[config.mk]
export PLATFORM = asap7
export DESIGN_NAME = alien_swarm_ctrl_flat
export DESIGN_NICKNAME = d
export VERILOG_FILES = /design/src/rtl/alien_swarm_pkg.sv /design/src/rtl/alien_swarm_if.sv /design/src/rtl/alien_grid_decode.sv /design/src/rtl/alien_swarm_ctrl.sv /design/src/flat_wrapper.sv
export SDC_FILE = /design/constraint.sdc
export NUM_CORES = 1
export LEC_CHECK = 0
export BUFFER_PORTS_ARGS = -buffer_cell BUFx2_ASAP7_75t_R
export CAP_MARGIN = 10
export CORE_MARGIN = 1
export CORE_UTILIZATION = 59
export CORNER = BC
export DETAILED_ROUTE_END_ITERATION = 6
export PLACE_DENSITY_LB_ADDON = 0.08
export SLEW_MARGIN = 10
export SYNTH_ARGS = -nofsm -noshare
export SYNTH_HDL_FRONTEND = slang
export SYNTH_SLANG_ARGS = --single-unit
[constraint.sdc]
# times in ps, capacitances in fF
create_clock -name clk -period 453 [get_ports clk]
set_input_delay 90.6 -clock clk [delete_from_list [all_inputs] [get_ports clk]]
set_output_delay 90.6 -clock clk [all_outputs]
set_load 5 [all_outputs]
[src/rtl/alien_swarm_pkg.sv]
// Shared types and widths for the alien swarm controller.
package alien_swarm_pkg;

   // Controller states.
   typedef enum logic [1:0] {
      MARCH   = 2'd0,
      DROP    = 2'd1,
      LANDED  = 2'd2,
      CLEARED = 2'd3
   } swarm_state_t;

   // Horizontal march direction.
   typedef enum logic {
      DIR_RIGHT = 1'b0,
      DIR_LEFT  = 1'b1
   } dir_t;

   localparam int unsigned COORD_W = 11;  // screen coordinate width
   localparam int unsigned REL_W   = 12;  // coordinate difference width (MSB = borrow)
   localparam int unsigned CNT_W   = 8;   // alive counter / frame counter width
   localparam int unsigned IDX_W   = 4;   // row / column index width

   // Shift that turns a pixel offset into a cell index for a power-of-two pitch.
   function automatic int pitch_shift(input int pitch);
      return $clog2(pitch);
   endfunction

   localparam int DEF_SHIFT_X = pitch_shift(64);
   localparam int DEF_SHIFT_Y = pitch_shift(64);

endpackage

[src/rtl/alien_swarm_if.sv]
// Pixel/bitmap/game-state bus around the alien swarm controller.
interface alien_swarm_if;
   import alien_swarm_pkg::*;

   logic               startOfFrame;
   logic               restart;
   logic [COORD_W-1:0] pixelX;
   logic [COORD_W-1:0] pixelY;
   logic               alienHit;
   logic [COORD_W-1:0] offsetX;
   logic [COORD_W-1:0] offsetY;
   logic               InsideRectangle;
   logic [COORD_W-1:0] swarmX;
   logic [COORD_W-1:0] swarmY;
   logic [CNT_W-1:0]   aliveCount;
   logic               allDead;
   logic               landed;

   modport master (
      output startOfFrame, restart, pixelX, pixelY, alienHit,
      input  offsetX, offsetY, InsideRectangle, swarmX, swarmY, aliveCount, allDead, landed
   );

   modport slave (
      input  startOfFrame, restart, pixelX, pixelY, alienHit,
      output offsetX, offsetY, InsideRectangle, swarmX, swarmY, aliveCount, allDead, landed
   );
endinterface

[src/rtl/alien_grid_decode.sv]
// Registered pixel-to-cell decode plus a one-cycle hit pipe that lines the
// decoded cell up with the bitmap's (one register later) drawingRequest.
module alien_grid_decode
   import alien_swarm_pkg::*;
#(
   parameter int COLS    = 8,
   parameter int ROWS    = 4,
   parameter int PITCH_X = 64,
   parameter int PITCH_Y = 64,
   parameter int ALIEN_W = 52,
   parameter int ALIEN_H = 40
) (
   input  logic                 clk,
   input  logic                 clear,
   input  logic                 blank,
   input  logic [COORD_W-1:0]   pixel_x,
   input  logic [COORD_W-1:0]   pixel_y,
   input  logic [COORD_W-1:0]   swarm_x,
   input  logic [COORD_W-1:0]   swarm_y,
   input  logic [ROWS*COLS-1:0] alive,
   output logic [COORD_W-1:0]   offset_x,
   output logic [COORD_W-1:0]   offset_y,
   output logic                 inside_rect,
   output logic [IDX_W-1:0]     row_d,
   output logic [IDX_W-1:0]     col_d,
   output logic                 valid_d
);

   localparam int SHIFT_X = pitch_shift(PITCH_X);
   localparam int SHIFT_Y = pitch_shift(PITCH_Y);

   logic [REL_W-1:0]     rel_x_s;
   logic [REL_W-1:0]     rel_y_s;
   logic [COORD_W-1:0]   col_full_s;
   logic [COORD_W-1:0]   row_full_s;
   logic [COORD_W-1:0]   off_x_s;
   logic [COORD_W-1:0]   off_y_s;
   logic [IDX_W-1:0]     col_s;
   logic [IDX_W-1:0]     row_s;
   logic [ROWS*COLS-1:0] cell_sel_s;
   logic                 inside_s;
   logic [IDX_W-1:0]     row_r;
   logic [IDX_W-1:0]     col_r;

   // A borrow out of the 12-bit subtraction lands in the MSB.
   assign rel_x_s    = {1'b0, pixel_x} - {1'b0, swarm_x};
   assign rel_y_s    = {1'b0, pixel_y} - {1'b0, swarm_y};
   assign col_full_s = rel_x_s[COORD_W-1:0] >> SHIFT_X;
   assign row_full_s = rel_y_s[COORD_W-1:0] >> SHIFT_Y;
   assign off_x_s    = rel_x_s[COORD_W-1:0] & COORD_W'(PITCH_X - 1);
   assign off_y_s    = rel_y_s[COORD_W-1:0] & COORD_W'(PITCH_Y - 1);
   assign col_s      = col_full_s[IDX_W-1:0];
   assign row_s      = row_full_s[IDX_W-1:0];

   // Select the addressed cell and decide whether the pixel is on a live alien.
   always_comb begin
      cell_sel_s = '0;
      for (int r = 0; r < ROWS; r++) begin
         for (int c = 0; c < COLS; c++) begin
            cell_sel_s[r*COLS + c] = (row_s == IDX_W'(r)) && (col_s == IDX_W'(c));
         end
      end
      inside_s = !rel_x_s[REL_W-1] && !rel_y_s[REL_W-1] &&
                 (col_full_s < COORD_W'(COLS)) && (row_full_s < COORD_W'(ROWS)) &&
                 (off_x_s < COORD_W'(ALIEN_W)) && (off_y_s < COORD_W'(ALIEN_H)) &&
                 (|(cell_sel_s & alive)) && !blank;
   end

   // Register the decode, then delay cell and valid one more cycle for hits.
   always_ff @(posedge clk) begin
      if (clear) begin
         offset_x    <= '0;
         offset_y    <= '0;
         inside_rect <= 1'b0;
         row_r       <= '0;
         col_r       <= '0;
         row_d       <= '0;
         col_d       <= '0;
         valid_d     <= 1'b0;
      end else begin
         offset_x    <= off_x_s;
         offset_y    <= off_y_s;
         inside_rect <= inside_s;
         row_r       <= row_s;
         col_r       <= col_s;
         row_d       <= row_r;
         col_d       <= col_r;
         valid_d     <= inside_rect;
      end
   end

endmodule

[src/rtl/alien_swarm_ctrl.sv]
// Alien formation controller: pixel decode, alive mask, frame-paced march,
// edge drop/reverse, landing and cleared detection.
module alien_swarm_ctrl
   import alien_swarm_pkg::*;
#(
   parameter int COLS        = 8,
   parameter int ROWS        = 4,
   parameter int PITCH_X     = 64,
   parameter int PITCH_Y     = 64,
   parameter int ALIEN_W     = 52,
   parameter int ALIEN_H     = 40,
   parameter int START_X     = 32,
   parameter int START_Y     = 48,
   parameter int LEFT_BOUND  = 0,
   parameter int RIGHT_BOUND = 639,
   parameter int BOTTOM_LINE = 440,
   parameter int STEP_X      = 4,
   parameter int DROP_Y      = 16,
   parameter int STEP_FRAMES = 30
) (
   input  logic         clk,
   input  logic         reset,
   alien_swarm_if.slave bus
);

   localparam int NUM_ALIENS = ROWS * COLS;
   localparam int SHIFT_X    = pitch_shift(PITCH_X);
   localparam int SHIFT_Y    = pitch_shift(PITCH_Y);

   localparam logic [CNT_W-1:0] FULL_COUNT  = CNT_W'(NUM_ALIENS);
   localparam logic [CNT_W-1:0] QUARTER     = CNT_W'(NUM_ALIENS / 4);
   localparam logic [CNT_W-1:0] PERIOD_FULL = CNT_W'(STEP_FRAMES);
   localparam logic [CNT_W-1:0] PERIOD_HALF = CNT_W'(STEP_FRAMES / 2);

   logic                  clear_s;
   logic [NUM_ALIENS-1:0] alive_r;
   logic [CNT_W-1:0]      alive_cnt_r;
   logic [COORD_W-1:0]    swarm_x_r;
   logic [COORD_W-1:0]    swarm_y_r;
   dir_t                  dir_r;
   swarm_state_t          state_r;
   logic [CNT_W-1:0]      frame_cnt_r;
   logic                  landed_r;
   logic                  all_dead_r;

   logic [COORD_W-1:0]    off_x_s;
   logic [COORD_W-1:0]    off_y_s;
   logic                  inside_s;
   logic [IDX_W-1:0]      row_d_s;
   logic [IDX_W-1:0]      col_d_s;
   logic                  valid_d_s;

   logic [NUM_ALIENS-1:0] hit_sel_s;
   logic                  hit_ok_s;
   logic [COLS-1:0]       col_alive_s;
   logic [ROWS-1:0]       row_alive_s;
   logic [COORD_W-1:0]    min_col_s;
   logic [COORD_W-1:0]    max_col_s;
   logic [COORD_W-1:0]    max_row_s;
   logic [REL_W-1:0]      left_px_s;
   logic [REL_W-1:0]      right_px_s;
   logic [REL_W-1:0]      bottom_px_s;
   logic                  fits_left_s;
   logic                  fits_right_s;
   logic                  lands_s;
   logic [CNT_W-1:0]      period_s;
   logic                  step_s;

   swarm_state_t          state_s;
   logic [COORD_W-1:0]    x_s;
   logic [COORD_W-1:0]    y_s;
   dir_t                  dir_s;

   // Restart behaves exactly like reset.
   assign clear_s = reset | bus.restart;

   alien_grid_decode #(
      .COLS    (COLS),
      .ROWS    (ROWS),
      .PITCH_X (PITCH_X),
      .PITCH_Y (PITCH_Y),
      .ALIEN_W (ALIEN_W),
      .ALIEN_H (ALIEN_H)
   ) u_decode (
      .clk         (clk),
      .clear       (clear_s),
      .blank       (state_r == CLEARED),
      .pixel_x     (bus.pixelX),
      .pixel_y     (bus.pixelY),
      .swarm_x     (swarm_x_r),
      .swarm_y     (swarm_y_r),
      .alive       (alive_r),
      .offset_x    (off_x_s),
      .offset_y    (off_y_s),
      .inside_rect (inside_s),
      .row_d       (row_d_s),
      .col_d       (col_d_s),
      .valid_d     (valid_d_s)
   );

   assign bus.offsetX         = off_x_s;
   assign bus.offsetY         = off_y_s;
   assign bus.InsideRectangle = inside_s;
   assign bus.swarmX          = swarm_x_r;
   assign bus.swarmY          = swarm_y_r;
   assign bus.aliveCount      = alive_cnt_r;
   assign bus.allDead         = all_dead_r;
   assign bus.landed          = landed_r;

   // One-hot of the delayed hit cell; a hit counts only on a live alien.
   always_comb begin
      hit_sel_s = '0;
      for (int r = 0; r < ROWS; r++) begin
         for (int c = 0; c < COLS; c++) begin
            hit_sel_s[r*COLS + c] = (row_d_s == IDX_W'(r)) && (col_d_s == IDX_W'(c));
         end
      end
      hit_ok_s = bus.alienHit && valid_d_s && (|(hit_sel_s & alive_r));
   end

   // Alive mask and live-alien count.
   always_ff @(posedge clk) begin
      if (clear_s) begin
         alive_r     <= '1;
         alive_cnt_r <= FULL_COUNT;
      end else if (hit_ok_s) begin
         alive_r     <= alive_r & ~hit_sel_s;
         alive_cnt_r <= alive_cnt_r - CNT_W'(1);
      end else begin
         alive_r     <= alive_r;
         alive_cnt_r <= alive_cnt_r;
      end
   end

   // Live extents of the formation, taken from the current (pre-hit) mask.
   always_comb begin
      col_alive_s = '0;
      row_alive_s = '0;
      for (int r = 0; r < ROWS; r++) begin
         for (int c = 0; c < COLS; c++) begin
            col_alive_s[c] = col_alive_s[c] | alive_r[r*COLS + c];
            row_alive_s[r] = row_alive_s[r] | alive_r[r*COLS + c];
         end
      end
      min_col_s = '0;
      max_col_s = '0;
      max_row_s = '0;
      for (int c = COLS - 1; c >= 0; c--) begin
         min_col_s = col_alive_s[c] ? COORD_W'(c) : min_col_s;
      end
      for (int c = 0; c < COLS; c++) begin
         max_col_s = col_alive_s[c] ? COORD_W'(c) : max_col_s;
      end
      for (int r = 0; r < ROWS; r++) begin
         max_row_s = row_alive_s[r] ? COORD_W'(r) : max_row_s;
      end
      left_px_s    = REL_W'(swarm_x_r) + (REL_W'(min_col_s) << SHIFT_X);
      right_px_s   = REL_W'(swarm_x_r) + (REL_W'(max_col_s) << SHIFT_X) + REL_W'(ALIEN_W - 1);
      bottom_px_s  = REL_W'(swarm_y_r) + (REL_W'(max_row_s) << SHIFT_Y) + REL_W'(ALIEN_H - 1);
      // Left check compares against LEFT_BOUND + STEP_X so nothing underflows.
      fits_left_s  = !(left_px_s < REL_W'(LEFT_BOUND + STEP_X));
      fits_right_s = (right_px_s + REL_W'(STEP_X)) <= REL_W'(RIGHT_BOUND);
      lands_s      = (bottom_px_s + REL_W'(DROP_Y)) >= REL_W'(BOTTOM_LINE);
   end

   // Step period speeds up as the swarm thins out; step fires on startOfFrame.
   always_comb begin
      if (alive_cnt_r > QUARTER) begin
         period_s = PERIOD_FULL;
      end else if (alive_cnt_r > CNT_W'(1)) begin
         period_s = PERIOD_HALF;
      end else begin
         period_s = CNT_W'(1);
      end
      step_s = bus.startOfFrame && (frame_cnt_r >= (period_s - CNT_W'(1)));
   end

   // Frame counter: counts startOfFrame pulses, clears when a step fires.
   always_ff @(posedge clk) begin
      if (clear_s) begin
         frame_cnt_r <= '0;
      end else if (step_s) begin
         frame_cnt_r <= '0;
      end else if (bus.startOfFrame) begin
         frame_cnt_r <= frame_cnt_r + CNT_W'(1);
      end else begin
         frame_cnt_r <= frame_cnt_r;
      end
   end

   // Next state and next position; position only moves on startOfFrame.
   always_comb begin
      state_s = state_r;
      x_s     = swarm_x_r;
      y_s     = swarm_y_r;
      dir_s   = dir_r;
      case (state_r)
         MARCH: begin
            if (step_s) begin
               if (dir_r == DIR_RIGHT) begin
                  if (fits_right_s) begin
                     x_s = swarm_x_r + COORD_W'(STEP_X);
                  end else begin
                     state_s = DROP;
                  end
               end else begin
                  if (fits_left_s) begin
                     x_s = swarm_x_r - COORD_W'(STEP_X);
                  end else begin
                     state_s = DROP;
                  end
               end
            end else begin
               state_s = MARCH;
            end
         end
         DROP: begin
            if (bus.startOfFrame) begin
               y_s     = swarm_y_r + COORD_W'(DROP_Y);
               dir_s   = (dir_r == DIR_RIGHT) ? DIR_LEFT : DIR_RIGHT;
               state_s = lands_s ? LANDED : MARCH;
            end else begin
               state_s = DROP;
            end
         end
         LANDED:  state_s = LANDED;
         CLEARED: state_s = CLEARED;
         default: state_s = MARCH;
      endcase
      // An empty swarm overrides everything, including a landing.
      if (alive_cnt_r == CNT_W'(0)) begin
         state_s = CLEARED;
         x_s     = swarm_x_r;
         y_s     = swarm_y_r;
         dir_s   = dir_r;
      end else begin
         state_s = state_s;
      end
   end

   // State, position and status flag registers.
   always_ff @(posedge clk) begin
      if (clear_s) begin
         state_r    <= MARCH;
         swarm_x_r  <= COORD_W'(START_X);
         swarm_y_r  <= COORD_W'(START_Y);
         dir_r      <= DIR_RIGHT;
         landed_r   <= 1'b0;
         all_dead_r <= 1'b0;
      end else begin
         state_r    <= state_s;
         swarm_x_r  <= x_s;
         swarm_y_r  <= y_s;
         dir_r      <= dir_s;
         landed_r   <= (state_s == LANDED);
         all_dead_r <= (state_s == CLEARED);
      end
   end

endmodule

[src/flat_wrapper.sv]
// flat-port wrapper written by rule: the top's interface ports become plain ports
module alien_swarm_ctrl_flat import alien_swarm_pkg::*;
#(
   parameter int COLS        = 8,
   parameter int ROWS        = 4,
   parameter int PITCH_X     = 64,
   parameter int PITCH_Y     = 64,
   parameter int ALIEN_W     = 52,
   parameter int ALIEN_H     = 40,
   parameter int START_X     = 32,
   parameter int START_Y     = 48,
   parameter int LEFT_BOUND  = 0,
   parameter int RIGHT_BOUND = 639,
   parameter int BOTTOM_LINE = 440,
   parameter int STEP_X      = 4,
   parameter int DROP_Y      = 16,
   parameter int STEP_FRAMES = 30
)
  (clk, reset, bus_startOfFrame, bus_restart, bus_pixelX, bus_pixelY, bus_alienHit, bus_offsetX, bus_offsetY, bus_InsideRectangle, bus_swarmX, bus_swarmY, bus_aliveCount, bus_allDead, bus_landed);
  alien_swarm_if bus_i ();
  input  logic clk;
  input  logic reset;
  input wire logic [$bits(bus_i.startOfFrame)-1:0] bus_startOfFrame;
  input wire logic [$bits(bus_i.restart)-1:0] bus_restart;
  input wire logic [$bits(bus_i.pixelX)-1:0] bus_pixelX;
  input wire logic [$bits(bus_i.pixelY)-1:0] bus_pixelY;
  input wire logic [$bits(bus_i.alienHit)-1:0] bus_alienHit;
  output wire logic [$bits(bus_i.offsetX)-1:0] bus_offsetX;
  output wire logic [$bits(bus_i.offsetY)-1:0] bus_offsetY;
  output wire logic [$bits(bus_i.InsideRectangle)-1:0] bus_InsideRectangle;
  output wire logic [$bits(bus_i.swarmX)-1:0] bus_swarmX;
  output wire logic [$bits(bus_i.swarmY)-1:0] bus_swarmY;
  output wire logic [$bits(bus_i.aliveCount)-1:0] bus_aliveCount;
  output wire logic [$bits(bus_i.allDead)-1:0] bus_allDead;
  output wire logic [$bits(bus_i.landed)-1:0] bus_landed;
  assign bus_i.startOfFrame = bus_startOfFrame;
  assign bus_i.restart = bus_restart;
  assign bus_i.pixelX = bus_pixelX;
  assign bus_i.pixelY = bus_pixelY;
  assign bus_i.alienHit = bus_alienHit;
  assign bus_offsetX = bus_i.offsetX;
  assign bus_offsetY = bus_i.offsetY;
  assign bus_InsideRectangle = bus_i.InsideRectangle;
  assign bus_swarmX = bus_i.swarmX;
  assign bus_swarmY = bus_i.swarmY;
  assign bus_aliveCount = bus_i.aliveCount;
  assign bus_allDead = bus_i.allDead;
  assign bus_landed = bus_i.landed;
  alien_swarm_ctrl #(.COLS(COLS), .ROWS(ROWS), .PITCH_X(PITCH_X), .PITCH_Y(PITCH_Y), .ALIEN_W(ALIEN_W), .ALIEN_H(ALIEN_H), .START_X(START_X), .START_Y(START_Y), .LEFT_BOUND(LEFT_BOUND), .RIGHT_BOUND(RIGHT_BOUND), .BOTTOM_LINE(BOTTOM_LINE), .STEP_X(STEP_X), .DROP_Y(DROP_Y), .STEP_FRAMES(STEP_FRAMES)) u_core (.clk(clk), .reset(reset), .bus(bus_i));
endmodule
==> impl_metrics.py, run 1 <==
metrics = {
    "timing": {
        "fin_crit_sh_pct": 87.07,
        "rsz0062_at_grt": "false",
        "max_slew_margin_pct": 36.73,
        "finClkSkew_ps": 3.603,
        "tightest_slew_ps": 202.5,
        "final_hold_viol_count": 0,
        "clock.fmax_mhz": 2535,
        "slew_violations": 0,
        "fin_crit_ps": 394.4,
        "setup_viol": 0,
        "fin_tns_setup_ps": 0,
    },
    "detailed_routing": {
        "drc_errors": 0,
        "wl_m4_microns": 174,
        "dr.pass1.iters": 4,
        "drt_iter0_markers": 207,
        "dr_wl_m3_microns": 858,
        "viasPerCell": 7.477,
        "vias": 6146,
        "drtAntennaViolNets": 0,
        "wl_per_cell_microns": 2.128,
        "wl_m2_microns": 647,
        "routed_wl_microns": 1749,
    },
    "global_route": {
        "grt_start_max_net_pins": 63,
        "grt_pass1_wl_microns": 2728,
        "first_global_vias": 5642,
        "global_route.usage.total_pct": 10.94,
        "grt_overflow": 0,
    },
    "critical_path": {
        "cp_cell_sequence": "OA222x2, OR3x1, MAJx2, AO21x1, MAJx2, MAJx2, INVx1, FAx1, BUFx6f, INVx1, AND2x2, AND4x1, OR5x1, AND4x1, OA21x2",
        "rr_worst_depth": 15,
        "r2r_start": "u_core.bus.swarmX[4]",
        "cp.buffers_inverters": 3,
        "cp_top_family": "simple AND/OR/NAND/NOR gates",
        "max_stage_delay_ps": 67,
        "crit_type": "reg2reg",
        "worstSetupStartpointType": "register",
        "cp_max_fo": 19,
        "cpMostUsedCell": "MAJx2",
        "cp_num_cells": 15,
        "cp-end-kind": "register",
        "slowest_stage": "DFFHQNx1",
        "crit_start": "u_core.bus.swarmX[4]",
        "arrival_ps": 437,
        "required_ps": 496,
    },
    "logic_synthesis": {
        "seq_area_frac_synth_pct": 34.11,
        "yosysMostFrequentCell": "DFFHQNx1",
        "synth_cell_types": 46,
        "ys.flop_type": "DFFHQNx1",
        "ys.warnings.count": 1,
        "syn-cell-area_sq_um": 84.64,
        "yosys.area.top_type": "DFFHQNx1",
        "ys_ff_latch": 99,
        "netlist_top_cells_count": "99 x DFFHQNx1, 90 x INVx1, 66 x NAND2x1, 51 x AND2x2, 48 x AO21x1",
        "yosys.area.top_type_share_pct": 34.11,
        "synthTopCellsByArea": "DFFHQNx1 34%, NAND2x1 6.8%, AND2x2 5.3%",
        "syn_inst": 687,
        "syn_avg_cell_area_sq_um": 0.1232,
        "synthArstFlopShare_pct": 0,
    },
    "final_layout": {
        "final.fill_count": 768,
        "nets": 768,
        "fin_area_sq_um": 91.02,
        "drive_gt1_share_pct": 31.34,
        "n_antenna_cell": 0,
        "area_growth_syn_to_layout_pct": 7.545,
    },
    "clocking": {
        "cts_max_path_buffers": 2,
        "cts.hold.buffers_added": 0,
        "tritoncts": "built",
        "cts_resized": 0,
        "htreeDepth": 3,
        "cts_setup_buffers": 0,
        "clock-sinks": 99,
        "clk_latency_ps": 50,
        "numCtsBuffers": 9,
        "cts-root-buf": "BUFx4",
        "clk_pin_slew_ps": 22,
    },
    "pwr": {
        "p_leak_uw": 0.06057,
        "power_density_nw_per_um2": 7092,
        "ir_worst_vdd_uv": 2219,
    },
    "run": {
        "cap_violations": 0,
    },
    "floorplanning": {
        "die_area_sq_um": 195.4,
        "ios": 82,
        "rows": 44,
        "dieWidth_microns": 13.98,
        "die_y_microns": 13.98,
        "start_util_pct": 59.70,
        "fp.coreArea_sq_um": 141.8,
    },
    "place": {
        "hpwlAfterDp_microns": 1297,
        "dpl_cell_area_sq_um": 88.85,
        "io_buffer_count": 65,
        "place_congestion": 0.6034,
    },
    "min_path": {
        "hold_path_class": "reg2reg",
        "hold_start": "u_core.u_decode.row_r[3]",
        "hold_depth": 1,
    },
    "outcome": {
        "run_status": "finished, final reports clean",
    },
}
[worst reg2reg max path, stage by stage, from the launching register on]
cell and delay, ps:
DFFHQNx1 67, OA222x2 34, OR3x1 30, MAJx2 24, AO21x1 15, MAJx2 20
MAJx2 20, INVx1 9, FAx1 38, BUFx6f 24, INVx1 12, AND2x2 20
AND4x1 22, OR5x1 16, AND4x1 22, OA21x2 15
[sequential cells by signal, indices dropped and copies added (netlist names)]
name,cells
u_core.bus.allDead,1
u_core.u_decode.valid_d,1
u_core.u_decode.inside_rect,1
u_core.u_decode.col_d,4
u_core.bus.swarmY,7
u_core.frame_cnt_r,8
u_core.u_decode.row_d,4
u_core.state_r,2
u_core.bus.aliveCount,8
u_core.dir_r,1
u_core.alive_r,32
u_core.u_decode.col_r,4
u_core.bus.swarmX,9
u_core.u_decode.offset_y,6
u_core.bus.landed,1
u_core.u_decode.row_r,4
u_core.u_decode.offset_x,6
[path summary, 6_finish.rpt]
| path | slack, ps | endpoint |
|---|---|---|
| setup / recovery | 59 | u_core.u_decode.inside_rect |
| hold / removal | 33 | u_core.u_decode.row_d[3] |
| setup reg to reg | 59 | u_core.u_decode.inside_rect |
| hold reg to reg | 33 | u_core.u_decode.row_d[3] |
[per-stage QoR]
step	setup WS (ps)	cells	util (%)	hold WS (ps)	power [uW]
5_1_grt	48.14	822	64.20	34.13	658.9
6_report	58.56	822	64.20	32.57	645.6
3_3_place_gp	25.65	807	62.67	32.94	425.7
2_1_floorplan	48.26	702	-	32.83	417.6
4_1_cts	58.96	822	64.20	32.51	646.7
3_5_place_dp	20.29	807	62.67	33.08	426.5
[where the power goes]
part / switching, uW / internal, uW / total, uW
clock: 113 / 119 / 232
combinational: 46.3 / 33.9 / 80.2
sequential: 2.68 / 331 / 333
total: 162 / 484 / 646
[logic make-up after synthesis]
group	Yosys count	synth area share (%)
and+or+nand+nor	276	30.92
adders and majority gates	15	3.273
xor gates and xnor gates	31	5.926
buffers and inverters	141	9.526
AOI/OAI and AO/OA	124	16.19
DFF	99	34.11
other	1	0.05168
[final cells by class]
type	count	area, sq um	area share [%]
tie cells	16	0.6998	0.7689
clock buffers	14	2.056	2.259
flip-flops and latches	99	28.87	31.72
well taps	88	2.566	2.819
repair buffers	68	5.059	5.558
clock inverters	1	0.1166	0.1281
inverters	90	3.937	4.325
multi-input cells	446	47.72	52.43
[layer usage]
metal  vias up  part of all wire (%)  track usage, %
M2        3279                    37           24.35
M7           -                     0               0
M5           0                   3.9           3.412
M4          75                   9.9           3.452
M1        2387                     -               -
M3         405                    49           21.94
M6           0                     0               0
[layout by cell type, fill, tap and decap left out, types with 2 or more instances in the layout]
| cell type | Yosys | final |
|---|---|---|
| AND2x2 | 51 | 51 |
| AND3x1 | 27 | 27 |
| AND4x1 | 35 | 35 |
| AND4x2 | 5 | 5 |
| AND5x1 | 5 | 5 |
| AO21x1 | 48 | 48 |
| AO222x2 | 4 | 4 |
| AO22x1 | 6 | 6 |
| AO32x1 | 3 | 3 |
| AOI21x1 | 8 | 8 |
| BUFx2 | 41 | 67 |
| BUFx24 | 0 | 2 |
| BUFx3 | 5 | 2 |
| BUFx4 | 0 | 9 |
| DFFHQNx1 | 99 | 99 |
| FAx1 | 11 | 11 |
| INVx1 | 90 | 90 |
| MAJx2 | 4 | 4 |
| NAND2x1 | 66 | 66 |
| NAND3x1 | 2 | 2 |
| NOR2x1 | 20 | 19 |
| OA211x2 | 16 | 16 |
| OA21x2 | 17 | 17 |
| OA222x2 | 3 | 3 |
| OA22x2 | 2 | 2 |
| OAI21x1 | 9 | 9 |
| OAI22x1 | 3 | 3 |
| OR2x2 | 7 | 7 |
| OR3x1 | 19 | 19 |
| OR4x1 | 20 | 20 |
| OR5x1 | 14 | 14 |
| TIELOx1 | 1 | 16 |
| XNOR2x1 | 3 | 3 |
| XNOR2x2 | 19 | 19 |
| XOR2x2 | 9 | 9 |
(Power assumes the default switching activity.)
==> run 2, diff against run 1 <==
--- a/config.mk
+++ b/config.mk
@@ -7,8 +7,10 @@
 export LEC_CHECK = 0
 export BUFFER_PORTS_ARGS = -buffer_cell BUFx2_ASAP7_75t_R
 export CAP_MARGIN = 10
+export CELL_PAD_IN_SITES_DETAIL_PLACEMENT = 2
+export CELL_PAD_IN_SITES_GLOBAL_PLACEMENT = 2
 export CORE_MARGIN = 1
-export CORE_UTILIZATION = 59
+export CORE_UTILIZATION = 38
 export CORNER = BC
 export DETAILED_ROUTE_END_ITERATION = 6
 export PLACE_DENSITY_LB_ADDON = 0.08
==> impl_metrics.py, run 2 (synthesis gave the netlist of run 1 again) <==
metrics = {
    "outcome": {
        "run_status": "finished, final reports clean",
    },
    "timing": {
        "fin_crit_ps": 389.3,
        "fin_tns_setup_ps": 0,
        "clock.fmax_mhz": 2568,
        "rsz0062_at_grt": "false",
        "slew_violations": 0,
        "whs_ps": 33.36,
        "setup_viol": 0,
        "fin_crit_sh_pct": 85.95,
        "max_slew_margin_pct": 63.99,
        "worst_slack_ps": 63.66,
        "finClkSkew_ps": 4.330,
        "tightest_slew_ps": 115.2,
        "final_hold_viol_count": 0,
    },
    "detailed_routing": {
        "drc_errors": 0,
        "drtAntennaViolNets": 0,
        "vias": 6176,
        "routed_wl_microns": 2123,
        "wl_per_cell_microns": 2.515,
        "dr.pass1.iters": 3,
        "drt_iter0_markers": 154,
        "viasPerCell": 7.318,
    },
    "floorplanning": {
        "die_area_sq_um": 286.4,
        "rows": 54,
        "fp.coreArea_sq_um": 216.5,
        "die_y_microns": 16.92,
        "start_util_pct": 39.09,
        "dieWidth_microns": 16.92,
        "ios": 82,
    },
    "clocking": {
        "htreeDepth": 3,
        "cts.hold.buffers_added": 0,
        "clk_pin_slew_ps": 24,
        "cts_resized": 0,
        "clock-sinks": 99,
        "cts_max_path_buffers": 2,
        "cts_setup_buffers": 0,
        "tritoncts": "built",
        "cts-root-buf": "BUFx4",
        "clk_latency_ps": 51,
        "numCtsBuffers": 9,
    },
    "critical_path": {
        "crit_type": "reg2reg",
        "cp-end-kind": "register",
        "slowest_stage": "DFFHQNx1",
        "cp_cell_sequence": "OA211x2, OR3x1, MAJx2, AO21x1, MAJx2, MAJx2, INVx1, FAx1, BUFx6f, INVx1, AND2x2, AND4x1, OR5x1, AND4x1, OA21x2",
        "rr_worst_depth": 15,
        "max_stage_delay_ps": 52,
        "ff2ff_setup_slack_ps": 64,
        "cpMostUsedCell": "MAJx2",
        "worstSetupStartpointType": "register",
        "arrival_ps": 433,
        "cp.buffers_inverters": 3,
        "r2r_start": "u_core.bus.swarmX[3]",
        "cp_max_fo": 19,
        "required_ps": 497,
        "cp_top_family": "simple AND/OR/NAND/NOR gates",
        "rr_endpoint": "u_core.u_decode.inside_rect",
    },
    "final_layout": {
        "drive_gt1_share_pct": 31.52,
        "n_antenna_cell": 0,
        "fin_area_sq_um": 92.03,
        "largest_register": "u_core.alive_r",
        "largest_register_ff_count": 32,
        "final_cells": 844,
        "nets": 769,
        "final_common_cell": "DFFHQNx1",
        "final.fill_count": 1388,
        "area_growth_syn_to_layout_pct": 8.734,
        "final_cell_mix": "99 x DFFHQNx1, 90 x INVx1, 66 x NAND2x1",
    },
    "pwr": {
        "ir_worst_vdd_uv": 1555,
        "power_density_nw_per_um2": 7111,
        "p_leak_uw": 0.06091,
    },
    "min_path": {
        "hold_start": "u_core.u_decode.row_r[0]",
        "holdPathEnd": "u_core.u_decode.row_d[0]",
        "hold_depth": 1,
        "hold_path_class": "reg2reg",
    },
    "place": {
        "place_congestion": 0.5714,
        "hpwlAfterDp_microns": 1643,
        "dpl_cell_area_sq_um": 89.58,
        "dp.cells": 828,
        "io_buffer_count": 65,
        "place_ws_ps": 16.89,
    },
    "global_route": {
        "grt_pass1_wl_microns": 3271,
        "first_global_vias": 6104,
        "global_route.usage.total_pct": 9.103,
        "grt_overflow": 0,
        "grt_start_max_net_pins": 50,
    },
    "run": {
        "cap_violations": 0,
    },
}
-- run 2: worst max-delay path by stage --
stage,from,end,slack (ps),cells past startpoint
floorplan,bus_pixelX[3],u_core.u_decode.inside_rect,48,15
global placement,bus_pixelX[3],u_core.u_decode.inside_rect,22,16
detailed placement,bus_pixelX[3],u_core.u_decode.inside_rect,17,16
CTS,u_core.bus.swarmX[3],u_core.u_decode.inside_rect,66,15
global route,u_core.bus.swarmX[3],u_core.u_decode.inside_rect,51,15
finish,u_core.bus.swarmX[3],u_core.u_decode.inside_rect,64,15
-- run 2: worst register-to-register path: stages, from the launching register on --
cell and delay, ps:
DFFHQNx1 52, OA211x2 37, OR3x1 31, MAJx2 24, AO21x1 16, MAJx2 21, MAJx2 20, INVx1 9
FAx1 37, BUFx6f 23, INVx1 14, AND2x2 20, AND4x1 23, OR5x1 16, AND4x1 22, OA21x2 16
-- run 2: area by class of cell --
class | instances | area, sq um | area share, %
timing repair buffer | 69 | 5.205 | 5.656
inverter | 90 | 3.937 | 4.278
sequential | 99 | 28.87 | 31.37
tap | 108 | 3.149 | 3.422
clock inverter | 4 | 0.6269 | 0.6812
tie | 16 | 0.6998 | 0.7605
clock buffer | 12 | 1.823 | 1.980
multi-input combinational | 446 | 47.72 | 51.85
-- run 2: per-stage QoR --
stage | power [uW] | util (%)
floorplan | 417.6 | -
global placement | 427.6 | 41.37
detailed placement | 428.7 | 41.37
CTS | 659.1 | 42.51
global route | 671.4 | 42.51
finish | 654.5 | 42.51
-- run 2: power breakdown --
part / internal (uW) / total (uW) / switching [uW] / leakage (uW)
combinational: 33.8 / 81.6 / 47.8 / 0.0442
sequential: 331 / 333 / 2.74 / 0.0148
clock: 114 / 239 / 125 / 0.00194
-- run 2: routing by layer --
| metal | track usage [%] | wire (microns) | up-vias |
|---|---|---|---|
| M7 | 0 | 0 | - |
| M6 | 0 | 0 | 0 |
| M5 | 2.021 | 62 | 0 |
| M4 | 2.653 | 138 | 53 |
| M3 | 18.82 | 1048 | 257 |
| M2 | 20.64 | 873 | 3478 |
| M1 | - | - | 2388 |
==> run 3, diff against run 2 <==
--- a/config.mk
+++ b/config.mk
@@ -10,11 +10,13 @@
 export CELL_PAD_IN_SITES_DETAIL_PLACEMENT = 2
 export CELL_PAD_IN_SITES_GLOBAL_PLACEMENT = 2
 export CORE_MARGIN = 1
-export CORE_UTILIZATION = 38
+export CORE_UTILIZATION = 39
 export CORNER = BC
 export DETAILED_ROUTE_END_ITERATION = 6
 export PLACE_DENSITY_LB_ADDON = 0.08
 export SLEW_MARGIN = 10
 export SYNTH_ARGS = -nofsm -noshare
 export SYNTH_HDL_FRONTEND = slang
+export SYNTH_HIERARCHICAL = 1
+export SYNTH_MINIMUM_KEEP_SIZE = 0
 export SYNTH_SLANG_ARGS = --single-unit
==> impl_metrics.py, run 3 <==
metrics = {
    "detailed_routing": {
        "drt_iter0_markers": 224,
        "vias": 7694,
        "drtAntennaViolNets": 0,
        "viasPerCell": 7.543,
        "drc_errors": 0,
        "routed_wl_microns": 2591,
        "dr.pass1.iters": 4,
        "wl_per_cell_microns": 2.540,
    },
    "critical_path": {
        "cp_cell_sequence": "INVx1, INVx1, OA211x2, OAI21x1, AND4x1, OR3x1, MAJx2, AO21x1, OAI21x1, FAx1, INVx1, OR4x2, OA22x2, OA211x2, AO221x1, AOI21x1",
        "crit_type": "reg2reg",
        "cpMostUsedCell": "INVx1",
        "cp-end-kind": "register",
        "cp_max_fo": 10,
        "worstSetupStartpointType": "register",
        "max_stage_delay_ps": 50,
        "required_ps": 496,
        "slowest_stage": "DFFHQNx1",
        "arrival_ps": 467,
    },
    "clocking": {
        "tritoncts": "built",
        "cts.hold.buffers_added": 0,
        "cts_max_path_buffers": 2,
        "clock-sinks": 99,
        "cts_resized": 0,
        "cts-root-buf": "BUFx4",
        "cts_setup_buffers": 0,
        "clk_pin_slew_ps": 24,
        "clk_latency_ps": 52,
        "numCtsBuffers": 9,
        "htreeDepth": 3,
    },
    "logic_synthesis": {
        "synthTopCellsByArea": "DFFHQNx1 29%, INVx1 7.3%, OA22x2 6.1%",
        "synth_cell_types": 50,
        "syn_avg_cell_area_sq_um": 0.1205,
        "yosysMostFrequentCell": "INVx1",
        "ys_ff_latch": 99,
        "yosys.area.top_type_share_pct": 29.25,
        "ys.flop_type": "DFFHQNx1",
        "syn-cell-area_sq_um": 98.71,
        "syn_inst": 819,
        "yosys.area.top_type": "DFFHQNx1",
        "ys.warnings.count": 34,
        "netlist_top_cells_count": "165 x INVx1, 99 x DFFHQNx1, 41 x OA22x2, 40 x AND3x1, 39 x OR3x1",
        "seq_area_frac_synth_pct": 29.25,
        "synthArstFlopShare_pct": 0,
    },
    "pwr": {
        "ir_worst_vdd_uv": 3404,
        "power_density_nw_per_um2": 6341,
        "p_leak_uw": 0.07041,
    },
    "global_route": {
        "first_global_vias": 7289,
        "global_route.usage.total_pct": 9.679,
        "grt_overflow": 0,
        "grt_start_max_net_pins": 34,
        "grt_pass1_wl_microns": 3946,
    },
    "final_layout": {
        "nets": 936,
        "final_common_cell": "INVx1",
        "area_growth_syn_to_layout_pct": 9.557,
        "drive_gt1_share_pct": 33.41,
        "largest_register": "u_core/alive_r",
        "multi_input_area_sq_um": 58.99,
        "seqCellArea_sq_um": 28.87,
        "n_antenna_cell": 0,
        "final.fill_count": 1654,
        "final_cell_mix": "164 x INVx1, 99 x DFFHQNx1, 65 x BUFx2",
        "largest_register_ff_count": 32,
    },
    "timing": {
        "setup_viol": 0,
        "finClkSkew_ps": 4.112,
        "rsz0062_at_grt": "false",
        "final_hold_viol_count": 0,
        "worst_slack_ps": 29.00,
        "fin_crit_sh_pct": 93.60,
        "clock.fmax_mhz": 2359,
        "tightest_slew_ps": 117.0,
        "fin_tns_setup_ps": 0,
        "slew_violations": 0,
        "max_slew_margin_pct": 63.44,
        "fin_crit_ps": 424.0,
    },
    "min_path": {
        "hold_path_class": "reg2reg",
    },
    "place": {
        "hpwlAfterDp_microns": 2110,
        "place_ws_ps": 3.770,
        "io_buffer_count": 65,
        "place_congestion": 0.6057,
    },
    "floorplanning": {
        "start_util_pct": 39.70,
        "die_y_microns": 17.91,
        "die_area_sq_um": 320.7,
        "dieWidth_microns": 17.91,
        "fp.coreArea_sq_um": 248.6,
        "ios": 82,
        "rows": 58,
    },
    "outcome": {
        "run_status": "finished, final reports clean",
    },
    "run": {
        "cap_violations": 0,
    },
}
[run 3: stage by stage]
step,instance area [sq um],total power (uW),utilization (%),std cells,hold slack [ps]
floorplan,100.1,455.3,-,850,32.84
global placement,105.9,472.8,42.61,1004,33.36
detailed placement,105.9,474.3,42.61,1004,33.47
CTS,108.1,687.8,43.50,1020,32.01
global route,108.1,703.1,43.50,1020,33.77
finish,108.1,685.8,43.50,1020,31.96
[run 3: per-layer routing]
metal	routed length (microns)	vias up	track usage, %
M7	0	-	0
M6	0	0	0
M5	58	0	1.913
M4	158	68	2.070
M3	1286	381	20.14
M2	1087	4322	22.74
M1	-	2923	-
[run 3: report_power, final]
part	switching, uW	internal (uW)	total (uW)
Sequential	1.85	332	334
Clock	135	89.4	224
Combinational	70.6	56.6	127
[run 3: area by class of cell]
class | instances | area share, %
Multi-Input combinational cell | 510 | 54.55
Sequential cell | 99 | 26.70
Inverter | 169 | 6.903
Timing Repair Buffer | 77 | 5.353
Tap cell | 116 | 3.128
Tie cell | 33 | 1.335
Clock buffer | 11 | 1.281
Clock inverter | 5 | 0.7550
[run 3: logic make-up (layout without fill, tap and decap cells)]
group | count (synthesis) | after routing | share of synthesized area [%]
and+or+nand+nor | 272 | 272 | 26.07
buffers and inverters | 208 | 262 | 10.90
AOI/OAI and AO/OA | 179 | 179 | 23.99
DFF | 99 | 99 | 29.25
xor gates and xnor gates | 37 | 37 | 6.041
adders and majority gates | 22 | 22 | 3.663
other | 2 | 33 | 0.08863
[run 3: path summary, 6_finish.rpt]
kind                            start  cells past startpoint                           to  slack (ps)
max              u_core/bus.swarmX[2]                     16  u_core/u_decode/inside_rect          29
min          u_core/u_decode/col_r[1]                      1     u_core/u_decode/col_d[1]          32
max reg2reg      u_core/bus.swarmX[2]                     16  u_core/u_decode/inside_rect          29
min reg2reg  u_core/u_decode/col_r[1]                      1     u_core/u_decode/col_d[1]          32
[run 3: critical path, delay by kind of cell, from the launching register on]
family	cells	cell delay, ps
and+or+nand+nor	3	88
adders and majority gates	2	57
AOI/OAI and AO/OA	8	143
DFF	1	50
buffers and inverters	3	72
